--- src/rtl/hwpe_stream_serialize_flat.sv ---
// hwpe_stream_serialize_flat
//   Splits wide words popped from a flat-port HWPE-Stream FIFO into narrower
//   beats, lowest lane first. With SKIP_EMPTY=1, lanes that carry no strobe
//   are not emitted, and a word with no strobe at all is consumed silently.
//
// Ports
//   clk, rst, clear        clock, sync active-high reset, sync soft clear
//   in_valid/in_ready      input word handshake
//   in_data/in_strb        input word and byte strobes
//   out_valid/out_ready    output beat handshake
//   out_data/out_strb      output beat and its byte strobes
//   out_last               final emitted beat of the current word
//   busy                   a word is held and being serialized
//
// States
//   IDLE  | no word held, ready for a new one
//   SHIFT | word held, presenting lane idx_q
module hwpe_stream_serialize_flat #(
  parameter int unsigned IN_WIDTH   = 32,
  parameter int unsigned OUT_WIDTH  = 8,
  parameter bit          SKIP_EMPTY = 1'b1
) (
  input  logic                   clk,
  input  logic                   rst,
  input  logic                   clear,
  input  logic                   in_valid,
  output logic                   in_ready,
  input  logic [IN_WIDTH-1:0]    in_data,
  input  logic [IN_WIDTH/8-1:0]  in_strb,
  output logic                   out_valid,
  input  logic                   out_ready,
  output logic [OUT_WIDTH-1:0]   out_data,
  output logic [OUT_WIDTH/8-1:0] out_strb,
  output logic                   out_last,
  output logic                   busy
);

  localparam int unsigned RATIO  = IN_WIDTH / OUT_WIDTH;
  localparam int unsigned IDX_W  = (RATIO > 1) ? $clog2(RATIO) : 1;
  localparam int unsigned IN_SW  = IN_WIDTH / 8;
  localparam int unsigned OUT_SW = OUT_WIDTH / 8;

  typedef enum logic {IDLE, SHIFT} state_e;

  state_e              state_q, state_d;
  logic [IN_WIDTH-1:0] data_q, data_d;
  logic [IN_SW-1:0]    strb_q, strb_d;
  logic [IDX_W-1:0]    idx_q, idx_d;

  logic [RATIO-1:0] lane_nz_in, lane_nz_q;
  logic [IDX_W-1:0] first_lane, next_lane, next_skip;
  logic             more_above, last_lane;
  logic             accept, drop;

  always_comb begin
    lane_nz_in = '0;
    lane_nz_q  = '0;
    for (int i = 0; i < int'(RATIO); i++) begin
      lane_nz_in[i] = |in_strb[i*OUT_SW +: OUT_SW];
      lane_nz_q[i]  = |strb_q[i*OUT_SW +: OUT_SW];
    end
  end

  // Lowest strobed lane of the incoming word (downward scan, last hit wins).
  always_comb begin
    first_lane = '0;
    for (int i = int'(RATIO) - 1; i >= 0; i--) begin
      if (lane_nz_in[i]) first_lane = IDX_W'(i);
    end
    if (!SKIP_EMPTY) first_lane = '0;
  end

  // Lowest strobed lane strictly above idx_q; absence of one marks the last beat.
  always_comb begin
    next_skip  = '0;
    more_above = 1'b0;
    for (int i = int'(RATIO) - 1; i >= 0; i--) begin
      if ((i > int'(idx_q)) && lane_nz_q[i]) begin
        next_skip  = IDX_W'(i);
        more_above = 1'b1;
      end
    end
    if (SKIP_EMPTY) begin
      next_lane = next_skip;
      last_lane = !more_above;
    end else begin
      next_lane = idx_q + IDX_W'(1);
      last_lane = (32'(idx_q) == RATIO - 1);
    end
  end

  // Outputs depend only on held state; gated so IDLE presents all zeros.
  assign busy      = (state_q == SHIFT);
  assign out_valid = busy;
  assign out_data  = busy ? data_q[idx_q*OUT_WIDTH +: OUT_WIDTH] : '0;
  assign out_strb  = busy ? strb_q[idx_q*OUT_SW +: OUT_SW] : '0;
  assign out_last  = busy & last_lane;

  // A new word may enter while the final beat of the current one leaves.
  assign in_ready = !rst && !clear && (!busy || (last_lane && out_ready));
  assign accept   = in_valid & in_ready;
  assign drop     = SKIP_EMPTY && (in_strb == '0);

  always_comb begin
    state_d = state_q;
    data_d  = data_q;
    strb_d  = strb_q;
    idx_d   = idx_q;
    case (state_q)
      IDLE: begin
        if (accept && !drop) begin
          data_d  = in_data;
          strb_d  = in_strb;
          idx_d   = first_lane;
          state_d = SHIFT;
        end
      end
      SHIFT: begin
        if (out_ready) begin
          if (!last_lane) begin
            idx_d = next_lane;
          end else if (accept && !drop) begin
            data_d  = in_data;
            strb_d  = in_strb;
            idx_d   = first_lane;
            state_d = SHIFT;
          end else begin
            state_d = IDLE;
          end
        end
      end
      default: state_d = IDLE;
    endcase
  end

  always_ff @(posedge clk) begin
    if (rst || clear) begin
      state_q <= IDLE;
      data_q  <= '0;
      strb_q  <= '0;
      idx_q   <= '0;
    end else begin
      state_q <= state_d;
      data_q  <= data_d;
      strb_q  <= strb_d;
      idx_q   <= idx_d;
    end
  end

endmodule

--- config.mk ---
export PLATFORM = ihp-sg13g2
export DESIGN_NAME = hwpe_stream_serialize_flat
export DESIGN_NICKNAME = d
export VERILOG_FILES = /design/src/rtl/hwpe_stream_serialize_flat.sv
export SDC_FILE = /design/constraint.sdc
export NUM_CORES = 1
export LEC_CHECK = 0
export BUFFER_PORTS_ARGS = -buffer_cell sg13g2_buf_2
export CORE_MARGIN = 20
export CORE_UTILIZATION = 55
export DETAILED_ROUTE_END_ITERATION = 12
export PLACE_DENSITY = 0.81
export REMOVE_ABC_BUFFERS = 1
export SYNTH_ARGS = -nofsm -noshare
export SYNTH_HDL_FRONTEND = slang
export SYNTH_SLANG_ARGS = --single-unit
--- constraint.sdc ---
create_clock -name clk -period 1.3 [get_ports clk]
set_input_delay 0.13 -clock clk [delete_from_list [all_inputs] [get_ports clk]]
set_output_delay 0.13 -clock clk [all_outputs]
set_load 0.1 [all_outputs]
==> flow_summary.json, run 1 <==
{
  "rrSetupSlack_ps": 50,
  "clock-skew-final_ps": 3.51,
  "rsz0062_at_grt": "true",
  "ioPinCount": 54,
  "powerDensity_nw_per_um2": 445,
  "hold_buffers": 0,
  "antenna_found_initial": 0,
  "seq_area_um2": 1910,
  "tns_ps": 0,
  "dp_hpwl_um": 6170,
  "hold_viol": 0,
  "crit_fanout": 7,
  "drt_first_pass_iters": 4,
  "setup_violations": 0,
  "drive_above_1_share_pct": 44.9,
  "synth_seq_cells": 39,
  "drc_errors": 0,
  "insertion_delay_ps": 230,
  "ir_drop_mv": 4.31,
  "p_sw_share_pct": 16.5,
  "pwr-share-seq_pct": 69.2,
  "start_util_pct": 58.2,
  "relSlewSlack_pct": 89.6,
  "grt_pass1_wl_um": 12100,
  "syn_inst": 225,
  "worst_slew_pin_slew_ps": 260,
  "die_x_um": 127,
  "synth_cell_type_count": 23,
  "wl_per_cell_um": 22.7,
  "synthTopCellsByArea": "dfrbpq_1, a21oi_2, nand2_2, mux4_1, nand2_1",
  "grt_pass1_vias": 1980,
  "min_to": "data_q[0]$_SDFFE_PP0P_",
  "core-area_um2": 7220,
  "clock-sinks": 39,
  "taps": 0,
  "pwr-share-clk_pct": 22.0,
  "fillCellCount": 319,
  "drv_cap": 0,
  "hold-worst-slack_ps": 65.5,
  "synth_top_cell_area_share_pct": 45.4,
  "fmax_ghz": 0.789,
  "final_common_cell": "buf_2",
  "p_sw_uw": 393,
  "area_delta_synth_final_pct": 27.5,
  "crit_path_end_kind": "output pin",
  "timing.final.crit_share_pct": 97.5,
  "ys_dominant_reg_cell": "dfrbpq_1",
  "slew_viol_final": 0,
  "fp.dieH_um": 127,
  "clk_pin_slew_ps": 40,
  "cts-buffers-inserted": 9,
  "cts_tree": "built",
  "wl_metal4_um": 148,
  "status": "finished clean",
  "start_kind": "flip-flop",
  "grt_max_degree": 9,
  "final_nets": 385,
  "route.metal3.wl_um": 3460,
  "r2r_start": "busy$_SDFF_PP0_",
  "hold_depth": 3,
  "gr-total-overflow": 0,
  "layout_common_cells": "buf_2, nand2_2, tiehi, dfrbpq_1, nand2_1",
  "cts_buffer_depth": 2,
  "num_rows": 22,
  "cp.arrival_ps": 1140,
  "internal_power_mw": 1.99,
  "yosys_warnings": 1,
  "stdcell_count": 343,
  "htree_levels": 3,
  "drv_fanout": 0,
  "port_buffers": 53,
  "fin_ws_ps": 33.0,
  "avgSynthCellArea_um2": 18.7,
  "multiInputGateArea_um2": 1930,
  "placed_cells": 326,
  "min_period_ps": 1270,
  "vias": 1801,
  "pwr-share-comb_pct": 8.8,
  "drt_first_iter_violations": 64,
  "wl_um": 7790,
  "gp_congestion": 0.523,
  "clock-root-buffer": "buf_4",
  "r2r_end": "data_q[21]$_SDFFE_PP0P_",
  "dpl_worst_slack_ps": -36.8,
  "antenna_left": 0,
  "min_path_type": "in2reg",
  "synth_top_cell_by_area": "dfrbpq_1",
  "yosysSeqAreaShare_pct": 45.4,
  "ff2ff_path_depth": 7,
  "antenna_cells": 0,
  "hp-start": "in_data[0]",
  "p_leak_nw": 154,
  "grt_usage_pct": 6.90,
  "wl_metal2_um": 4180,
  "vias_per_cell": 5.25,
  "synth_area_um2": 4210,
  "crit_required_ps": 1170,
  "die_area_um2": 16200,
  "worstSetupPathType": "reg2out"
}
registers in the layout (all words and copies together) (netlist names):
name       cells
lane_nz_q      4
busy           1
data_q        32
idx_q          2
logic make-up (layout without fill, tap and decap cells):
family                 after synthesis  count (layout)  synth area share (%)
other                                1              39                 0.173
DFF                                 39              39                  45.4
AOI/OAI and AO/OA                   51              51                  15.0
and+or+nand+nor                    103             103                  22.6
muxes                                9               9                  8.15
buffers and inverters               22             102                  8.63
worst max-delay path, stage by stage, from the launching register on:
cell and delay (ps):
dfrbpq_2 220, nor2b_1 90, a22oi_1 180, and2_2 180, and2_2 140, buf_16 100
per-layer routing:
layer,share of wire (%),track usage [%]
Metal4,1.9,0
Metal5,0,0
Metal3,44,10.8
Metal2,54,17.6
per-stage QoR:
stage	util, %	power [mW]	instance area (um^2)
2_1_floorplan	-	1.77	4140
3_3_place_gp	70.5	1.86	5090
3_5_place_dp	70.5	1.87	5090
4_1_cts	73.0	2.39	5270
5_1_grt	74.2	2.46	5360
6_report	74.2	2.38	5360
power by group through the flow:
| stage | Combinational [mW] | Sequential, mW | Clock [mW] |
|---|---|---|---|
| 6_report | 0.209 | 1.65 | 0.525 |
| 3_3_place_gp | 0.194 | 1.67 | 0 |
| 3_5_place_dp | 0.198 | 1.67 | 0 |
| 5_1_grt | 0.226 | 1.65 | 0.587 |
| 4_1_cts | 0.200 | 1.65 | 0.537 |
| 2_1_floorplan | 0.0978 | 1.67 | 0 |
worst max-delay path by stage:
stage | startpoint | end | cells past startpoint | slack (ps)
after floorplan | busy$_SDFF_PP0_ | data_q[0]$_SDFFE_PP0P_ | 5 | -1130
after global placement | busy$_SDFF_PP0_ | idx_q[1]$_SDFFE_PP0P_ | 6 | 60
after detailed placement | busy$_SDFF_PP0_ | idx_q[1]$_SDFFE_PP0P_ | 6 | -40
after CTS | busy$_SDFF_PP0_ | in_ready | 5 | -30
after global routing | lane_nz_q[3]$_SDFFE_PP0P_ | in_ready | 6 | -20
final | busy$_SDFF_PP0_ | in_ready | 5 | 30
synthesized netlist by cell type (3+ instances only):
| master | instances |
|---|---|
| a21oi_1 | 12 |
| a21oi_2 | 30 |
| a22oi_1 | 3 |
| and2_1 | 11 |
| buf_1 | 7 |
| buf_16 | 4 |
| buf_4 | 3 |
| dfrbpq_1 | 39 |
| inv_1 | 4 |
| mux4_1 | 9 |
| nand2_1 | 32 |
| nand2_2 | 40 |
| nand3_1 | 4 |
| nor2_1 | 6 |
| nor2b_1 | 5 |
| o21ai_1 | 6 |
layout make-up:
| cell class | count | area share (%) |
|---|---|---|
| sequential | 39 | 35.7 |
| multi-input combinational | 163 | 36.0 |
| clock inverter | 1 | 0.102 |
| inverter | 4 | 0.406 |
| clock buffer | 9 | 2.44 |
| timing repair buffer | 88 | 20.0 |
| tie | 39 | 5.28 |
what timing repair did:
action	in CTS	in global routing
pin swaps	2	2
setup buffers	4	3
resized for setup	4	15
endpoints found under the setup margin	41	28
hold endpoints to repair	0	0
No activity file was read; power rests on OpenSTA's default activity.
==> run 2: changes to the inputs <==
--- a/config.mk
+++ b/config.mk
@@ -10,7 +10,6 @@
 export CORE_UTILIZATION = 55
 export DETAILED_ROUTE_END_ITERATION = 12
 export PLACE_DENSITY = 0.81
-export REMOVE_ABC_BUFFERS = 1
 export SYNTH_ARGS = -nofsm -noshare
 export SYNTH_HDL_FRONTEND = slang
 export SYNTH_SLANG_ARGS = --single-unit
==> constraint.sdc (replaced) <==
create_clock -name clk -period 1.3 [get_ports clk]
set_input_delay 0.13 -clock clk [delete_from_list [all_inputs] [get_ports clk]]
set_output_delay 0.13 -clock clk [all_outputs]
set_load 0.005 [all_outputs]
==> run 2 against run 1 <==
Combinational power decreased by 15%. Clock skew increased by 5.0 ps. Clock-buffer cell count unchanged. Clock power about the same. Critical path type unchanged.
==> flow_summary.json, run 2 (same netlist as run 1, synthesis figures left out) <==
{
  "status": "finished clean",
  "fp.dieH_um": 127,
  "htree_levels": 3,
  "gr-total-overflow": 0,
  "min_period_ps": 1230,
  "r2r_start": "busy$_SDFF_PP0_",
  "core-area_um2": 7220,
  "layout_common_cells": "buf_2, nand2_2, tiehi, dfrbpq_1, nand2_1",
  "crit_path_end_kind": "output pin",
  "tns_ps": 0,
  "p_leak_nw": 160,
  "area_delta_synth_final_pct": 20.3,
  "setup.worst_path.start": "lane_nz_q[3]$_SDFFE_PP0P_",
  "hold_buffers": 0,
  "final_common_cell": "buf_2",
  "cp.arrival_ps": 1100,
  "grt_max_degree": 9,
  "ioPinCount": 54,
  "crit_end": "in_ready",
  "drc_errors": 0,
  "antenna_found_initial": 0,
  "vias_per_cell": 5.20,
  "start_kind": "flip-flop",
  "route.metal3.wl_um": 3270,
  "path_buf_inv": 2,
  "wl_per_cell_um": 22.0,
  "num_rows": 22,
  "ff2ff_path_depth": 8,
  "wl_metal4_um": 60,
  "grt_pass1_wl_um": 11800,
  "timing.final.crit_share_pct": 95.0,
  "cp_common_cell": "buf_2",
  "antenna_left": 0,
  "insertion_delay_ps": 230,
  "setup_violations": 0,
  "clk_pin_slew_ps": 50,
  "crit_fanout": 7,
  "dp_hpwl_um": 5990,
  "drv_fanout": 0,
  "path_depth": 6,
  "ir_drop_mv": 3.68,
  "drt_first_iter_violations": 77,
  "worst_slew_pin_slew_ps": 227,
  "rrSetupSlack_ps": 90,
  "grt_pass1_vias": 1960,
  "grt_usage_pct": 6.61,
  "vias": 1753,
  "cts_buffer_depth": 2,
  "gp_congestion": 0.508,
  "largest_reg_flops": 32,
  "cpMaxStageDelayCell": "dfrbpq_2",
  "clock-root-buffer": "buf_4",
  "worstSetupPathType": "reg2out",
  "path_cells": "or2_1 -> a22oi_1 -> buf_2 -> and2_2 -> and2_1 -> buf_2",
  "cts-buffers-inserted": 9,
  "powerDensity_nw_per_um2": 465,
  "relSlewSlack_pct": 91.0,
  "r2r_end": "data_q[17]$_SDFFE_PP0P_",
  "min_path_type": "in2reg",
  "final_nets": 379,
  "dpl_worst_slack_ps": 150,
  "wl_metal2_um": 4080,
  "clock-skew-final_ps": 8.51,
  "drv_cap": 0,
  "taps": 0,
  "die_x_um": 127,
  "slowest_delay_ps": 220,
  "fillCellCount": 356,
  "fmax_ghz": 0.810,
  "rsz0062_at_grt": "false",
  "slew_viol_final": 0,
  "drive_above_1_share_pct": 44.5,
  "regMostFlops": "data_q",
  "die_area_um2": 16200,
  "clock-sinks": 39,
  "port_buffers": 53,
  "crit_family": "simple AND/OR/NAND/NOR gates",
  "hold_viol": 0,
  "drt_first_pass_iters": 4,
  "fin_ws_ps": 65.5,
  "antenna_cells": 0,
  "wl_um": 7410,
  "start_util_pct": 58.2,
  "crit_required_ps": 1170,
  "cts_tree": "built"
}
run 2: worst min path at each step:
stage,end,from,cells after the start
floorplan,data_q[0]$_SDFFE_PP0P_,in_data[0],2
global placement,lane_nz_q[0]$_SDFFE_PP0P_,lane_nz_q[0]$_SDFFE_PP0P_,2
detailed placement,data_q[16]$_SDFFE_PP0P_,data_q[16]$_SDFFE_PP0P_,2
CTS,data_q[14]$_SDFFE_PP0P_,in_data[14],3
global route,data_q[2]$_SDFFE_PP0P_,in_data[2],3
finish,data_q[14]$_SDFFE_PP0P_,in_data[14],3
run 2: where the power goes:
group | internal, mW | switching (mW)
registers | 1.64 | 0.00736
logic | 0.0797 | 0.0983
clock network | 0.256 | 0.270
run 2: timing repair:
item,in CTS,in global routing
gates resized for setup,3,6
pin swaps,0,2
cloned,0,0
setup buffers,0,1
endpoints found under the setup margin,10,10
run 2: per-stage QoR:
stage          area, um^2  hold WS (ps)  util (%)  cells  total power [mW]
3_5_place_dp         4880           294      67.6    326              1.84
6_report             5060          65.5      70.0    337              2.35
3_3_place_gp         4880           290      67.6    326              1.84
5_1_grt              5060          41.6      70.0    337              2.43
4_1_cts              5030          55.3      69.6    336              2.36
2_1_floorplan        4480           229         -    263              1.79
run 2: worst reg2reg max path: stages, from the launching register on:
cell      delay (ps)
dfrbpq_1         230
nor2b_1          150
a22oi_1          100
buf_2            110
nand3_1           50
buf_2            140
buf_1            150
nand2_1           90
a21oi_2           80
run 2: layer usage:
metal	share of wire (%)	global-route usage [%]	vias up
Metal2	55	16.6	763
Metal4	0.81	0	0
Metal1	-	-	976
Metal3	44	10.6	14
Metal5	0	0	-
run 2: final cells by class:
cell class | instances | area (um^2) | share of cell area (%)
sequential | 39 | 1910 | 37.8
timing repair buffer | 82 | 777 | 15.4
clock inverter | 1 | 5.44 | 0.108
inverter | 4 | 21.8 | 0.430
clock buffer | 9 | 131 | 2.58
multi-input combinational | 163 | 1930 | 38.1
tie | 39 | 283 | 5.60
